Note: the PDK is modified. The flow below ran on IHP SG13G2 with a modified .lib file, in which the cells' delays, pin capacitances and power were randomly rescaled. The results are therefore not those of the original IHP SG13G2. The other PDK files (.lef, .gds, wire RC) are unchanged.

**src/rtl/sensor_window.sv**
```systemverilog
// sensor_window: packs framed 16-bit glove samples into channel vectors.
// It keeps a DEPTH-vector history and hands the flattened window to the core.
// Ports:
//   i_clk              clock
//   i_rst_n            reset, synchronous, active-low
//   i_valid            sample beat is valid
//   i_sample           signed 16-bit sample
//   i_last             last channel of a timestep (used only with i_valid)
//   i_ready            core is idle and can take a window
//   o_data             window, word t*CHANNELS+c, t=0 is the oldest timestep
//   o_next             one-cycle pulse: o_data holds a new window
//   o_err              one-cycle pulse: a vector was dropped for bad framing
//   o_filled           history holds DEPTH valid vectors
// Option: define SENSOR_WINDOW_CALIB_EN to calibrate per-channel offsets.
module sensor_window #(
  parameter int CHANNELS = 8,
  parameter int DEPTH    = 5,
  parameter int STRIDE   = 1,
  parameter int CAL_VECS = 16
) (
  input  logic        i_clk,
  input  logic        i_rst_n,
  input  logic        i_valid,
  input  logic [15:0] i_sample,
  input  logic        i_last,
  input  logic        i_ready,
  output logic [15:0] o_data [0:CHANNELS*DEPTH-1],
  output logic        o_next,
  output logic        o_err,
  output logic        o_filled
);

  localparam int CW = (CHANNELS > 1) ? $clog2(CHANNELS) : 1;
  localparam int FW = $clog2(DEPTH + 1);
  localparam int SW = $clog2(STRIDE + 1);

  localparam logic [CW-1:0] LAST_CH   = CW'(CHANNELS - 1);
  localparam logic [FW-1:0] LAST_FILL = FW'(DEPTH - 1);
  localparam logic [SW-1:0] LAST_STR  = SW'(STRIDE - 1);

  typedef enum logic [1:0] {
    S_FILL = 2'd0,
    S_RUN  = 2'd1
`ifdef SENSOR_WINDOW_CALIB_EN
    , S_CAL = 2'd2
`endif
  } state_t;

`ifdef SENSOR_WINDOW_CALIB_EN
  localparam state_t S_INIT = S_CAL;
`else
  localparam state_t S_INIT = S_FILL;
`endif

  state_t state;
  state_t state_d;

  logic [CW-1:0] cnt;
  logic [15:0]   stage [0:CHANNELS-1];
  logic [15:0]   entry [0:CHANNELS-1];
  logic [15:0]   hist  [0:DEPTH-1][0:CHANNELS-1];

  // done: a clean vector sits in stage and is consumed next cycle
  logic          done;
  logic          pending;
  logic          pending_d;
  logic [FW-1:0] fill_cnt;
  logic [FW-1:0] fill_d;
  logic [SW-1:0] stride_cnt;
  logic [SW-1:0] stride_d;
  logic          filled_d;
  logic          emit;
  logic          hist_we;

`ifdef SENSOR_WINDOW_CALIB_EN
  localparam int CAL_SH = $clog2(CAL_VECS);
  localparam int CALW   = (CAL_SH > 0) ? CAL_SH : 1;
  localparam logic [CALW-1:0] LAST_CAL = CALW'(CAL_VECS - 1);

  logic [CALW-1:0] cal_cnt;
  logic [23:0]     sums   [0:CHANNELS-1];
  logic [23:0]     sum_nx [0:CHANNELS-1];
  logic [15:0]     offs   [0:CHANNELS-1];
  logic            cal_we;
  logic            cal_done;

  function automatic logic [15:0] sat_sub(
    input logic [15:0] a,
    input logic [15:0] b
  );
    logic [16:0] d;
    d = {a[15], a} - {b[15], b};
    // sign bits disagree only on overflow
    if (d[16] != d[15]) return d[16] ? 16'h8000 : 16'h7fff;
    return d[15:0];
  endfunction

  always_comb begin
    for (int c = 0; c < CHANNELS; c++) begin
      sum_nx[c] = sums[c] + {{8{stage[c][15]}}, stage[c]};
      entry[c]  = sat_sub(stage[c], offs[c]);
    end
  end
`else
  logic unused_cal;
  assign unused_cal = (CAL_VECS == 0);

  always_comb begin
    for (int c = 0; c < CHANNELS; c++) begin
      entry[c] = stage[c];
    end
  end
`endif

  always_ff @(posedge i_clk) begin
    if (!i_rst_n) state <= S_INIT;
    else          state <= state_d;
  end

  always_comb begin
    state_d   = state;
    pending_d = pending;
    fill_d    = fill_cnt;
    stride_d  = stride_cnt;
    filled_d  = o_filled;
    hist_we   = 1'b0;
`ifdef SENSOR_WINDOW_CALIB_EN
    cal_we    = 1'b0;
    cal_done  = 1'b0;
`endif
    // emission reads history before any shift in this cycle
    emit = pending & i_ready;
    if (emit) pending_d = 1'b0;
    if (done) begin
      unique case (state)
        S_FILL: begin
          hist_we = 1'b1;
          if (fill_cnt == LAST_FILL) begin
            state_d   = S_RUN;
            filled_d  = 1'b1;
            pending_d = 1'b1;
            stride_d  = '0;
          end else begin
            fill_d = fill_cnt + 1'b1;
          end
        end
        S_RUN: begin
          hist_we = 1'b1;
          if (stride_cnt == LAST_STR) begin
            pending_d = 1'b1;
            stride_d  = '0;
          end else begin
            stride_d = stride_cnt + 1'b1;
          end
        end
`ifdef SENSOR_WINDOW_CALIB_EN
        S_CAL: begin
          cal_we = 1'b1;
          if (cal_cnt == LAST_CAL) begin
            cal_done = 1'b1;
            state_d  = S_FILL;
          end
        end
`endif
        default: state_d = S_INIT;
      endcase
    end
  end

  always_ff @(posedge i_clk) begin
    if (!i_rst_n) begin
      cnt        <= '0;
      done       <= 1'b0;
      pending    <= 1'b0;
      fill_cnt   <= '0;
      stride_cnt <= '0;
      o_next     <= 1'b0;
      o_err      <= 1'b0;
      o_filled   <= 1'b0;
      for (int c = 0; c < CHANNELS; c++) begin
        stage[c] <= '0;
      end
      for (int t = 0; t < DEPTH; t++) begin
        for (int c = 0; c < CHANNELS; c++) begin
          hist[t][c]               <= '0;
          o_data[t*CHANNELS + c]   <= '0;
        end
      end
    end else begin
      pending    <= pending_d;
      fill_cnt   <= fill_d;
      stride_cnt <= stride_d;
      o_filled   <= filled_d;
      o_next     <= emit;
      done       <= 1'b0;
      o_err      <= 1'b0;

      if (i_valid) begin
        stage[cnt] <= i_sample;
        if (i_last && cnt == LAST_CH) begin
          done <= 1'b1;
          cnt  <= '0;
        end else if (i_last || cnt == LAST_CH) begin
          o_err <= 1'b1;
          cnt   <= '0;
        end else begin
          cnt <= cnt + 1'b1;
        end
      end

      if (emit) begin
        for (int t = 0; t < DEPTH; t++) begin
          for (int c = 0; c < CHANNELS; c++) begin
            o_data[t*CHANNELS + c] <= hist[t][c];
          end
        end
      end

      if (hist_we) begin
        for (int t = 0; t < DEPTH-1; t++) begin
          hist[t] <= hist[t+1];
        end
        for (int c = 0; c < CHANNELS; c++) begin
          hist[DEPTH-1][c] <= entry[c];
        end
      end
    end
  end

`ifdef SENSOR_WINDOW_CALIB_EN
  always_ff @(posedge i_clk) begin
    if (!i_rst_n) begin
      cal_cnt <= '0;
      for (int c = 0; c < CHANNELS; c++) begin
        sums[c] <= '0;
        offs[c] <= '0;
      end
    end else if (cal_we) begin
      cal_cnt <= cal_cnt + 1'b1;
      for (int c = 0; c < CHANNELS; c++) begin
        sums[c] <= sum_nx[c];
        // arithmetic shift of the sum, truncated to a 16-bit offset
        if (cal_done) offs[c] <= sum_nx[c][CAL_SH +: 16];
      end
    end
  end
`endif

endmodule

```
**config.mk**
```make
export PLATFORM = ihp-sg13g2
export DESIGN_NAME = sensor_window
export DESIGN_NICKNAME = d
export VERILOG_FILES = /design/src/rtl/sensor_window.sv
export SDC_FILE = /design/constraint.sdc
export NUM_CORES = 2
export LEC_CHECK = 0
export BUFFER_PORTS_ARGS = -buffer_cell sg13g2_buf_2
export CAP_MARGIN = 20
export CORE_ASPECT_RATIO = 1.2
export CORE_MARGIN = 20
export CORE_UTILIZATION = 55
export DETAILED_ROUTE_END_ITERATION = 10
export GPL_TIMING_DRIVEN = 0
export LIB_FILES = /design/modified/sg13g2_stdcell_typ_1p20V_25C.lib
export PLACE_DENSITY = 0.78
export SYNTH_ARGS = -nofsm -noshare
export SYNTH_HDL_FRONTEND = slang
export SYNTH_SLANG_ARGS = --single-unit
export TNS_END_PERCENT = 50
```
**constraint.sdc**
```tcl
create_clock -name i_clk -period 2.16 [get_ports i_clk]
set_input_delay 0.432 -clock i_clk [delete_from_list [all_inputs] [get_ports i_clk]]
set_output_delay 0.432 -clock i_clk [all_outputs]
set_load 0.01 [all_outputs]
```
**ihp-sg13g2_excerpts/config.mk**
```make
# Excerpt of ihp-sg13g2/config.mk
# A value set with ?= is a default, which the design's own settings replace.
export DONT_USE_CELLS += \
sg13g2_lgcp_1 \
sg13g2_sighold \
sg13g2_slgcp_1 \
sg13g2_dfrbp_2
export IO_PLACER_V ?= Metal2
export IO_PLACER_H ?= Metal3
export MIN_ROUTING_LAYER    ?= Metal2
export MAX_ROUTING_LAYER    ?= Metal5
```
**ihp-sg13g2_excerpts/tech.lef**
```lef
# Excerpt of ihp-sg13g2/lef/sg13g2_tech.lef
LAYER Metal2
  TYPE ROUTING ;
  DIRECTION VERTICAL ;
  PITCH 0.48 ;
  WIDTH 0.20 ;
END Metal2
LAYER Metal3
  TYPE ROUTING ;
  DIRECTION HORIZONTAL ;
  PITCH 0.42 ;
  WIDTH 0.20 ;
END Metal3
LAYER Metal4
  TYPE ROUTING ;
  DIRECTION VERTICAL ;
  PITCH 0.48 ;
  WIDTH 0.20 ;
END Metal4
LAYER Metal5
  TYPE ROUTING ;
  DIRECTION HORIZONTAL ;
  PITCH 0.42 ;
  WIDTH 0.20 ;
END Metal5
# Excerpt of ihp-sg13g2/lef/sg13g2_stdcell.lef
SITE CoreSite
  CLASS CORE ;
  SIZE 0.48 BY 3.78 ;
END CoreSite
```
**ihp-sg13g2_excerpts/setRC.tcl**
```tcl
# Excerpt of ihp-sg13g2/setRC.tcl
# Resistance in kohm and capacitance in pF, per um of wire. Final timing uses extracted values instead.
set_layer_rc -layer Metal2 -resistance 2.53519E-03 -capacitance 1.69121E-04
set_layer_rc -layer Metal3 -resistance 1.54329E-03 -capacitance 1.82832E-04
set_layer_rc -layer Metal4 -resistance 6.31424E-04 -capacitance 1.66454E-04
set_layer_rc -layer Metal5 -resistance 6.84051E-04 -capacitance 8.57431E-05
set_wire_rc -signal -resistance 2.07259E-03 -capacitance 1.73072E-04
set_wire_rc -clock -resistance 2.48603E-03 -capacitance 1.44812E-04
```
**ihp-sg13g2_excerpts/modified/cells.lib**
```liberty
/* modified .lib (not the original values) */
/* An excerpt, not the whole library; the values are the modified ones that the flow read. It holds,
   for a selection of cell families, the type with the most total area after synthesis. Some cells
   of the worst setup path after layout are included. Some of that path's arcs have their delay
   table, with only the index points near the path's slews and loads. Where several tables fit an
   arc's edges, the slowest sets its delay; tables that set no delay on this path are left out.
   Further tables are examples, with their first few index points only. Other cells, attributes and
   tables are omitted. */
/* /design/modified/sg13g2_stdcell_typ_1p20V_25C.lib (modified) */
library (sg13g2_stdcell_typ_1p20V_25C) {
  delay_model : table_lookup;
  capacitive_load_unit (1,pf);
  leakage_power_unit : "1pW";
  time_unit : "1ns";
  voltage_unit : "1V";
  input_threshold_pct_fall : 50;
  input_threshold_pct_rise : 50;
  nom_voltage : 1.2;
  output_threshold_pct_fall : 50;
  output_threshold_pct_rise : 50;
  slew_lower_threshold_pct_fall : 20;
  slew_lower_threshold_pct_rise : 20;
  slew_upper_threshold_pct_fall : 80;
  slew_upper_threshold_pct_rise : 80;
  power_lut_template (POWER_7x7ds1) {
    variable_1 : input_transition_time;
    variable_2 : total_output_net_capacitance;
  }
  lu_table_template (TIMING_DELAY_7x7ds1) {
    variable_1 : input_net_transition;
    variable_2 : total_output_net_capacitance;
  }
  power_lut_template (passive_POWER_7x1ds1) {
    variable_1 : input_transition_time;
  }
  cell (sg13g2_a21oi_1) {
    area : 9.072;
    cell_leakage_power : 72.1205;
    pin (Y) {
      direction : "output";
      function : "!((A1*A2)+B1)";
      timing () {
        related_pin : "A1";
        timing_sense : negative_unate;
        timing_type : combinational;
        cell_rise (TIMING_DELAY_7x7ds1) {
          index_1 ("0.0186, 0.0966, 0.174");
          index_2 ("0.001, 0.0234");
          values ( \
            "0.0844384, 0.321665", \
            "0.130766, 0.380092", \
            "0.156126, 0.429214" \
          );
        }
      }
      internal_power () {
        related_pin : "B1";
        rise_power (POWER_7x7ds1) {
          index_1 ("0.0186, 0.0966");
          index_2 ("0.001, 0.0234");
          values ( \
            "0.00200635, 0.00240666", \
            "0.00195317, 0.00218401" \
          );
        }
      }
    }
    pin (A1) {
      direction : "input";
      capacitance : 0.00271253;
    }
    pin (A2) {
      direction : "input";
      capacitance : 0.00274454;
    }
    pin (B1) {
      direction : "input";
      capacitance : 0.00259046;
    }
  }
  cell (sg13g2_and2_1) {
    area : 9.072;
    cell_leakage_power : 94.9509;
    pin (X) {
      direction : "output";
      function : "(A*B)";
      timing () {
        related_pin : "A";
        timing_sense : positive_unate;
        timing_type : combinational;
        cell_rise (TIMING_DELAY_7x7ds1) {
          index_1 ("0.0186, 0.0966");
          index_2 ("0.001, 0.0234, 0.039");
          values ( \
            "0.110717, 0.225587, 0.298571", \
            "0.164474, 0.280969, 0.353826" \
          );
        }
      }
    }
    pin (A) {
      direction : "input";
      capacitance : 0.00185607;
    }
    pin (B) {
      direction : "input";
      capacitance : 0.00185137;
    }
  }
  cell (sg13g2_buf_1) {
    area : 7.2576;
    cell_leakage_power : 95.9758;
    pin (X) {
      direction : "output";
      function : "A";
    }
    pin (A) {
      direction : "input";
      capacitance : 0.00158437;
    }
  }
  cell (sg13g2_buf_16) {
    area : 45.36;
    pin (X) {
      direction : "output";
      function : "A";
      timing () {
        related_pin : "A";
        timing_sense : positive_unate;
        timing_type : combinational;
        cell_fall (TIMING_DELAY_7x7ds1) {
          index_1 ("0.0186, 0.0966");
          index_2 ("0.001, 0.3744");
          values ( \
            "0.111728, 0.229321", \
            "0.177278, 0.297162" \
          );
        }
      }
    }
    pin (A) {
      direction : "input";
      capacitance : 0.0119349;
    }
  }
  cell (sg13g2_buf_8) {
    area : 23.5872;
    pin (X) {
      direction : "output";
      function : "A";
      timing () {
        related_pin : "A";
        timing_sense : positive_unate;
        timing_type : combinational;
        cell_rise (TIMING_DELAY_7x7ds1) {
          index_1 ("0.0186, 0.0966, 0.174");
          index_2 ("0.001, 0.1872");
          values ( \
            "0.0988906, 0.227818", \
            "0.165811, 0.29682", \
            "0.209349, 0.343833" \
          );
        }
        cell_fall (TIMING_DELAY_7x7ds1) {
          index_1 ("0.3294, 0.6408, 1.263");
          index_2 ("0.001, 0.1872, 0.312");
          values ( \
            "0.284393, 0.415028, 0.478488", \
            "0.371019, 0.518405, 0.583047", \
            "0.479362, 0.651579, 0.718209" \
          );
        }
      }
    }
    pin (A) {
      direction : "input";
      capacitance : 0.00599605;
    }
  }
  cell (sg13g2_dfrbpq_1) {
    area : 48.9888;
    cell_leakage_power : 311.415;
    pin (Q) {
      direction : "output";
      function : "IQ";
      timing () {
        related_pin : "CLK";
        timing_sense : non_unate;
        timing_type : rising_edge;
        cell_rise (TIMING_DELAY_7x7ds1) {
          index_1 ("0.0186, 0.0966");
          index_2 ("0.001, 0.0234");
          values ( \
            "0.212584, 0.301316", \
            "0.263681, 0.353195" \
          );
        }
      }
    }
    pin (CLK) {
      direction : "input";
      capacitance : 0.00221574;
      internal_power () {
        rise_power (passive_POWER_7x1ds1) {
          index_1 ("0.0186, 0.0966, 0.174");
          values ( \
            "0.0104945, 0.0101275, 0.0101526" \
          );
        }
      }
    }
    pin (D) {
      direction : "input";
      capacitance : 0.0011357;
    }
    pin (RESET_B) {
      direction : "input";
      capacitance : 0.00406933;
    }
    ff (IQ,IQN) {
      clear : "RESET_B'";
      clocked_on : "CLK";
      next_state : "D";
    }
  }
  cell (sg13g2_dlygate4sd3_1) {
    area : 16.3296;
    pin (X) {
      direction : "output";
      function : "A";
      timing () {
        related_pin : "A";
        timing_sense : positive_unate;
        timing_type : combinational;
        cell_rise (TIMING_DELAY_7x7ds1) {
          index_1 ("0.0186, 0.0966, 0.174");
          index_2 ("0.001, 0.0234");
          values ( \
            "0.61074, 0.74863", \
            "0.682634, 0.820591", \
            "0.735743, 0.873553" \
          );
        }
      }
    }
    pin (A) {
      direction : "input";
      capacitance : 0.00105123;
    }
  }
  cell (sg13g2_inv_1) {
    area : 5.4432;
    cell_leakage_power : 33.3917;
    pin (Y) {
      direction : "output";
      function : "!(A)";
      timing () {
        related_pin : "A";
        timing_sense : negative_unate;
        timing_type : combinational;
        cell_rise (TIMING_DELAY_7x7ds1) {
          index_1 ("0.0186, 0.0966, 0.174");
          index_2 ("0.001, 0.0234");
          values ( \
            "0.0345487, 0.142627", \
            "0.0669201, 0.213997", \
            "0.0830916, 0.27053" \
          );
        }
      }
    }
    pin (A) {
      direction : "input";
      capacitance : 0.0030395;
    }
  }
  cell (sg13g2_mux2_1) {
    area : 18.144;
    cell_leakage_power : 187.218;
    pin (X) {
      direction : "output";
      function : "(!S*A0)+(S*A1)";
      timing () {
        related_pin : "S";
        timing_sense : negative_unate;
        timing_type : combinational;
        when : "(A0 * !A1)";
        cell_rise (TIMING_DELAY_7x7ds1) {
          index_1 ("0.0186, 0.0966, 0.174");
          index_2 ("0.001, 0.0234");
          values ( \
            "0.150231, 0.240245", \
            "0.193522, 0.283672", \
            "0.220445, 0.310561" \
          );
        }
      }
    }
    pin (A0) {
      direction : "input";
      capacitance : 0.00275274;
    }
    pin (A1) {
      direction : "input";
      capacitance : 0.00285576;
    }
    pin (S) {
      direction : "input";
      capacitance : 0.00499981;
    }
  }
  cell (sg13g2_nand2_1) {
    area : 7.2576;
    cell_leakage_power : 47.1224;
    pin (Y) {
      direction : "output";
      function : "!(A*B)";
      internal_power () {
        related_pin : "B";
        rise_power (POWER_7x7ds1) {
          index_1 ("0.0186, 0.0966");
          index_2 ("0.001, 0.0234, 0.039");
          values ( \
            "0.00143861, 0.00154742, 0.00152922", \
            "0.00132611, 0.00144703, 0.00145086" \
          );
        }
      }
    }
    pin (A) {
      direction : "input";
      capacitance : 0.00305909;
    }
    pin (B) {
      direction : "input";
      capacitance : 0.00315681;
    }
  }
  cell (sg13g2_nand3_1) {
    area : 9.072;
    pin (Y) {
      direction : "output";
      function : "!(A*B*C)";
      timing () {
        related_pin : "B";
        timing_sense : negative_unate;
        timing_type : combinational;
        cell_fall (TIMING_DELAY_7x7ds1) {
          index_1 ("0.0186, 0.0966, 0.174, 0.3294");
          index_2 ("0.001, 0.0234");
          values ( \
            "0.106096, 0.3754", \
            "0.157809, 0.443899", \
            "0.191909, 0.506676", \
            "0.237889, 0.613969" \
          );
        }
      }
    }
    pin (A) {
      direction : "input";
      capacitance : 0.00305256;
    }
    pin (B) {
      direction : "input";
      capacitance : 0.00319006;
    }
    pin (C) {
      direction : "input";
      capacitance : 0.00315792;
    }
  }
  cell (sg13g2_nor2_1) {
    area : 7.2576;
    cell_leakage_power : 73.8019;
    pin (Y) {
      direction : "output";
      function : "!(A+B)";
    }
    pin (A) {
      direction : "input";
      capacitance : 0.00307109;
    }
    pin (B) {
      direction : "input";
      capacitance : 0.00294825;
    }
  }
  cell (sg13g2_nor2b_1) {
    area : 9.072;
    pin (Y) {
      direction : "output";
      function : "!(A+!B_N)";
      timing () {
        related_pin : "B_N";
        timing_sense : positive_unate;
        timing_type : combinational;
        cell_rise (TIMING_DELAY_7x7ds1) {
          index_1 ("0.0186, 0.0966");
          index_2 ("0.001, 0.0234, 0.039");
          values ( \
            "0.118619, 0.335278, 0.48344", \
            "0.173958, 0.391025, 0.539642" \
          );
        }
      }
    }
    pin (A) {
      direction : "input";
      capacitance : 0.00295271;
    }
    pin (B_N) {
      direction : "input";
      capacitance : 0.00228859;
    }
  }
  cell (sg13g2_o21ai_1) {
    area : 9.072;
    cell_leakage_power : 115.242;
    pin (Y) {
      direction : "output";
      function : "!((A1+A2)*B1)";
      timing () {
        related_pin : "A1";
        timing_sense : negative_unate;
        timing_type : combinational;
        cell_rise (TIMING_DELAY_7x7ds1) {
          index_1 ("0.0186, 0.0966, 0.174");
          index_2 ("0.001, 0.0234, 0.039");
          values ( \
            "0.0755309, 0.252699, 0.374012", \
            "0.107744, 0.289316, 0.410949", \
            "0.128689, 0.320654, 0.442733" \
          );
        }
      }
    }
    pin (A1) {
      direction : "input";
      capacitance : 0.00306811;
    }
    pin (A2) {
      direction : "input";
      capacitance : 0.00303995;
    }
    pin (B1) {
      direction : "input";
      capacitance : 0.00292076;
    }
  }
  cell (sg13g2_or3_1) {
    area : 12.7008;
    cell_leakage_power : 70.7153;
    pin (X) {
      direction : "output";
      function : "(A+B+C)";
      timing () {
        related_pin : "A";
        timing_sense : positive_unate;
        timing_type : combinational;
        cell_rise (TIMING_DELAY_7x7ds1) {
          index_1 ("0.0186, 0.0966");
          index_2 ("0.001, 0.0234, 0.039");
          values ( \
            "0.129758, 0.265716, 0.353573", \
            "0.211938, 0.348689, 0.436465" \
          );
        }
      }
    }
    pin (A) {
      direction : "input";
      capacitance : 0.00181596;
    }
    pin (B) {
      direction : "input";
      capacitance : 0.00176934;
    }
    pin (C) {
      direction : "input";
      capacitance : 0.00168216;
    }
  }
  cell (sg13g2_tiehi) {
    area : 7.2576;
    cell_leakage_power : 40.6463;
    pin (L_HI) {
      direction : "output";
      function : "1";
    }
  }
  cell (sg13g2_xnor2_1) {
    area : 14.5152;
    cell_leakage_power : 101.279;
    pin (Y) {
      direction : "output";
      function : "!(A^B)";
      timing () {
        related_pin : "A";
        timing_sense : non_unate;
        timing_type : combinational;
        cell_rise (TIMING_DELAY_7x7ds1) {
          index_1 ("0.0186, 0.0966, 0.174");
          index_2 ("0.001, 0.0234");
          values ( \
            "0.0892096, 0.305721", \
            "0.134378, 0.358476", \
            "0.162437, 0.404042" \
          );
        }
      }
    }
    pin (A) {
      direction : "input";
      capacitance : 0.00432878;
    }
    pin (B) {
      direction : "input";
      capacitance : 0.003918;
    }
  }
}
```
# results with the modified .lib
After elaboration in Yosys (flattened, before gate mapping) --
Memories as Yosys holds them, arrays and structs flattened. A register that Yosys moved wholly into a read port is not among the register bits. Index checks and enable logic that the tools add are counted. W data, S select, Z words.
Cells by class: shifts and indexed selects 0, magnitude comparators 0, bitwise operators 17, add/sub/neg operators 3, reduce and logical (&&, ||, !) cells 13, equal/unequal tests 4, $mul 0, mux-type cells 38, divide/modulo/power cells 0
Operator list (count):
- $mux W128 | 4
- $mux W16 | 9
- $mux W1 | 18
- $reduce_or A16 Y1 | 1
- $or A1 B1 Y1 | 12
- $reduce_and A3 Y1 | 4
- $mux W3 | 3
- $add A3 B1 Y3 const B | 2
- $eq A3 B3 Y1 const B | 2
- $not A1 Y1 | 4
- $pmux W1 S2 | 2
- $pmux W2 S2 | 1
- $reduce_or A3 Y1 | 1
- $eq A2 B1 Y1 const B | 1
- $logic_not A2 Y1 | 1
- $mux W2 | 1
- $ne A2 B2 Y1 const B | 1
- $reduce_and A2 Y1 | 1
- $reduce_bool A2 Y1 | 1
- $reduce_or A2 Y1 | 1
- $add A1 B1 Y1 const B | 1
- $and A1 B1 Y1 | 1
- $logic_and A1 B1 Y1 | 1
- $logic_not A1 Y1 | 1
- $logic_or A1 B1 Y1 | 1
Storage, ports and cells: memory bits (writable) 768, bits in read-only memories 0, flip-flop bits (word level) 526, bits in latches 0, output and inout port bits 643, logic and storage cells 118, memories 2
Memories:
- hist | depth 5, bits a word 128, rd ports 5, clocked after memory_dff 1, write ports 5, line 61 | logic [15:0] hist [0:DEPTH-1][0:CHANNELS-1];
- stage | depth 8, bits a word 16, rd ports 8, clocked after memory_dff 0, write ports 8, line 59 | logic [15:0] stage [0:CHANNELS-1];

Depth between registers and ports, before layout --
depth in word-level cells 8, depth in mapped cells 8, gate-level depth less buffers 3

Least setup slack after synthesis --
No wires, ideal clock.
kind input to register, start point input i_ready, end point register o_data[22] (netlist bit), read port of hist, slack 404 ps, required time 1964 ps, path buffers 5, stages 8, arrival time 1560 ps, path through buf_8 -> and2_1 -> buf_4 -> buf_8 -> buf_8 -> buf_8 -> nand2_1 -> a21oi_1
Between the ends: cells in the longest elaborated chain, start to end 1
RTL lines:
- start, declared | line 26 | input logic i_ready,
- $and A1 B1 Y1 | line 132 | emit = pending & i_ready;
- end, declared | line 27 | output logic [15:0] o_data [0:CHANNELS*DEPTH-1],
Every way passes these cells. A chain may end at the register's enable or synchronous reset.

The excerpt's cells in the synthesized netlist --
Cells by type:
- dfrbpq_1 | count 1420, area 69564.1 sq um
- nand2_1 | count 1925, area 13970.9 sq um
- a21oi_1 | count 1287, area 11675.7 sq um
- buf_1 | count 564, area 4093.3 sq um
- buf_8 | count 121, area 2854.1 sq um
- mux2_1 | count 112, area 2032.1 sq um
- and2_1 | count 114, area 1034.2 sq um
- buf_16 | count 7, area 317.5 sq um
- nand3_1 | count 20, area 181.4 sq um
- o21ai_1 | count 20, area 181.4 sq um
- inv_1 | count 20, area 108.9 sq um
- nor2_1 | count 10, area 72.6 sq um
- nor2b_1 | count 4, area 36.3 sq um
- xnor2_1 | count 2, area 29.0 sq um
- or3_1 | count 1, area 12.7 sq um
- tiehi | count 1, area 7.3 sq um
- other types (12) | count 988, area 9837.6 sq um
- all cells | count 6616, area 116009.1 sq um

Slew, load and delay along the final worst setup path --
Extracted parasitics: loads include the wires, and delays are computed at the effective capacitance, not at the whole load.
Launch: kind input to register, arrival at the input port 0.4320 ns
Arcs:
- dlygate4sd3_1 | pins A to X, edge in and out rise to rise, wire delay to the input 0.0001 ns, input slew 0.0002 ns, load 0.0171 pF, cell delay 0.6927 ns
- buf_8 | pins A to X, edge in and out rise to rise, wire delay to the input 0.0004 ns, input slew 0.1553 ns, load 0.0333 pF, cell delay 0.2219 ns
- nor2b_1 | pins B_N to Y, edge in and out rise to rise, wire delay to the input 0.0002 ns, input slew 0.0623 ns, load 0.0101 pF, cell delay 0.2374 ns
- nand3_1 | pins B to Y, edge in and out rise to fall, wire delay to the input 0.0000 ns, input slew 0.1724 ns, load 0.0209 pF, cell delay 0.4696 ns
- buf_8 | pins A to X, edge in and out fall to fall, wire delay to the input 0.0007 ns, input slew 0.4042 ns, load 0.0324 pF, cell delay 0.3278 ns
- buf_16 | pins A to X, edge in and out fall to fall, wire delay to the input 0.0010 ns, input slew 0.0765 ns, load 0.0256 pF, cell delay 0.1682 ns
- buf_16 | pins A to X, edge in and out fall to fall, wire delay to the input 0.0005 ns, input slew 0.0401 ns, load 0.0568 pF, cell delay 0.1474 ns
- mux2_1 | pins S to X, edge in and out fall to rise, wire delay to the input 0.0001 ns, input slew 0.0470 ns, load 0.0045 pF, cell delay 0.1802 ns
End of the path: arrival time 2.8802 ns, required time 2.7620 ns, slack -0.1183 ns

# results with the modified .lib
==> results by group <==
Yosys
  – Post-synthesis compound-gate area fraction: 0.102
  – Synth top area share: 0.600
  – XOR/XNOR Fraction of Synth Area: 0.000375
  – Mapped cell area: 0.116 mm²
  – Synth cell types: 28
  – Syn_area_per_cell: 17.5 µm²
  – Mapped Cells: 6616
  – Yosys warns: 1
  – Largest cells by area after synthesis: dfrbpq_1 60%, nand2_1 12%, a21oi_1 10%, nand2b_1 5.0%, buf_1 3.5%
  – Largest family of logic cells by synthesized area: simple AND/OR/NAND/NOR gates
  – Cell accounting for the most synthesized area: dfrbpq_1
  – Synth Register Bits: 1420
  – Sequential-to-total area share from yosys stat: 0.600
  – Simple-Gate Fraction of Synth Area: 0.183
  – Fraction of synthesized area in multiplexers: 0.0175

GRT
  – Grt ovf: 0
  – Vias in the first global route: 51100
  – Pin count of the biggest net entering global routing: 17
  – Initial antenna violation count: 2
  – GRT Overall Usage: 0.154
  – Global-route wire length before repair: 429000 µm

Final layout
  – Most common cell after layout, fill and taps aside: nand2_1
  – Finished Layout Cells: 9348
  – Share of cells above drive strength 1: 0.176
  – Most frequent cells in the layout: 1880 x nand2_1, 1420 x tiehi, 1419 x dfrbpq_1
  – Area Growth Syn to Fin: 27.5%
  – Fillers: 9402
  – Ant. Diodes: 0
  – Nets: 9356

Drt
  – Vias: 52200
  – Antenna viol nets, final: 0
  – Drt initial violations: 3565
  – DR pass1 iterations: 5
  – Via density: 5.58
  – Routed len/inst: 32.8 µm
  – Drc violations: 0
  – Total Wirelength: 307000 µm

Critical path
  – CP Launch Type: input port
  – CP Capture Type: flip-flop
  – Cell chain of the critical path: dlygate4sd3_1 > buf_8 > nor2b_1 > nand3_1 > buf_8 > buf_16 > buf_16 > mux2_1
  – WP data arrival: 2.88 ns
  – Max incr delay on CP: 0.69 ns
  – CP Max Fanout: 8
  – CP max stage cell: dlygate4sd3_1
  – Worst setup path class: in2reg
  – Required @ worst endpoint: 2.76 ns

Die
  – Die ar.: 0.249 mm²
  – Initial Util: 0.555
  – CORE AREA: 0.209 mm²
  – Num rows: 132
  – Width of the die: 459 µm
  – Die height: 543 µm
  – Tap cells: 0
  – I/O Pins: 664

CTS
  – Worst-Skew Late Latency: 0.78 ns
  – TritonCTS clock tree: done
  – CTS H-Tree Depth: 5
  – Clock sinks: 1420
  – CTS max path bufs: 4
  – Clock transition at path regs: 0.04 ns
  – Clock buffer count from CTS: 227
  – Root Driver: buf_16

Power and ir drop
  – Pleak: 3430 nW
  – Power Total: 52.3 mW
  – Worst vdd ir: 0.0137 V
  – Pwr dens: 353 mW/mm²

Status
  – Failing checks: fanout limit, setup timing
  – Outcome: finished with violations

Place
  – Placed instance count: 9086
  – Gp weighted congestion: 0.525
  – Port Buffers: 643
  – Post-Place Worst Slack: -1.07 ns
  – Placed wire-length estimate: 249000 µm

STA
  – RSZ-0062 raised after global routing: true
  – Hold Vio Cnt, Final: 0
  – Final worst slack: -0.118 ns
  – Tmin final: 2.28 ns
  – Fmax: 439 MHz
  – Setup Skew: 0.0127 ns
  – Pins Over Slew Limit: 0
  – Relative max-transition margin: 0.574
  – Setup-failing EPs final: 33
  – Final Cycle Share: 1.05
  – Max-fanout violation count: 1
  – Worst Max-Slew Pin Slew: 1.07 ns

Job
  – MaxCap Viol Count: 0

Hold path
  – Hold Path Class: in2reg
## flip-flops by register name, indices dropped and copies added, names as in the netlist, 3 cells and up
register,cells
hist,640
o_data,640
stage,128
cnt,3
fill_cnt,3
## metrics by stage
stage | hold slack (ns) | setup TNS (ns) | area [µm²] | util
after floorplan | 0.392 | 0 | 126000 | -
after global placement | 0.410 | -20.03 | 132000 | 0.632
after detailed placement | 0.424 | -379.58 | 135000 | 0.646
after CTS | 0.0798 | -0.0866 | 147000 | 0.704
after global routing | 0.104 | -15.19 | 148000 | 0.707
final | 0.221 | -1.26 | 148000 | 0.707
## cell families (layout without fill, tap and decap cells)
logic type      Yosys count  count (layout)
simple gates           2728            2728
flops                  1420            1420
compound gates         1308            1308
buf+inv                1044            2357
mux                     112             112
xor+xnor                  3               3
other cells               1            1420
## metal layers
layer | part of all wire | GRT usage | routed length, µm
Metal2 | 0.50 | 0.378 | 154000
Metal3 | 0.43 | 0.239 | 132000
Metal4 | 0.067 | 0.0132 | 20600
Metal5 | 0.0011 | 0 | 340
## critical path, delay by kind of cell
family	cells	cell delay, ns
AND/OR/NAND/NOR	2	0.71
buffers and inverters	5	1.56
multiplexers	1	0.18
## where the power goes
part,total [mW],internal (mW),switching (mW)
registers,33.7,33.7,0.0136
clock network,17.7,11.0,6.78
logic,0.847,0.130,0.716
total,52.3,44.8,7.51
## what timing repair did
item                       4_1_cts  5_1_grt
setup buffers                   17        1
hold endpoints to repair         4        0
pin swaps                        9        7
hold buffers                     2        0
resized for setup              271      156
setup endpoints to repair     1062     1040
## cells in the mapped netlist
cell,number
buf_2,178
nand3_1,20
nor2b_1,4
buf_8,121
tiehi,1
nand2_1,1925
buf_4,153
and3_1,1
buf_16,7
nor2_1,10
nor3_2,2
a22oi_1,1
nand2b_1,643
inv_1,20
buf_1,564
dfrbpq_1,1420
and2_1,114
mux2_1,112
or2_1,1
a21oi_1,1287
xor2_1,1
xnor2_1,2
o21ai_1,20
inv_2,1
nor3_1,1
or3_1,1
nand4_1,2
nand3b_1,4
## cell type report
type / instances / area [µm²] / area share
clock buffer: 241 / 10900 / 0.0739
inverter: 21 / 116 / 0.000785
tie: 1420 / 10300 / 0.0697
sequential: 1420 / 69600 / 0.470
clock inverter: 1 / 10.9 / 0.0000736
buffer: 1022 / 11500 / 0.0778
timing repair buffer: 1072 / 10000 / 0.0677
multi-input combinational: 4151 / 35500 / 0.240
## final timing paths
path                start            to  slack, ns  cells after the start
max               i_valid  stage[3][10]      -0.12                      8
min reg2reg  stage[7][14]  stage[7][14]       0.46                      2
min                i_last        cnt[1]       0.22                      4
max reg2reg        cnt[0]        cnt[2]      -0.07                     11
Power figures use the tool's default switching activity.
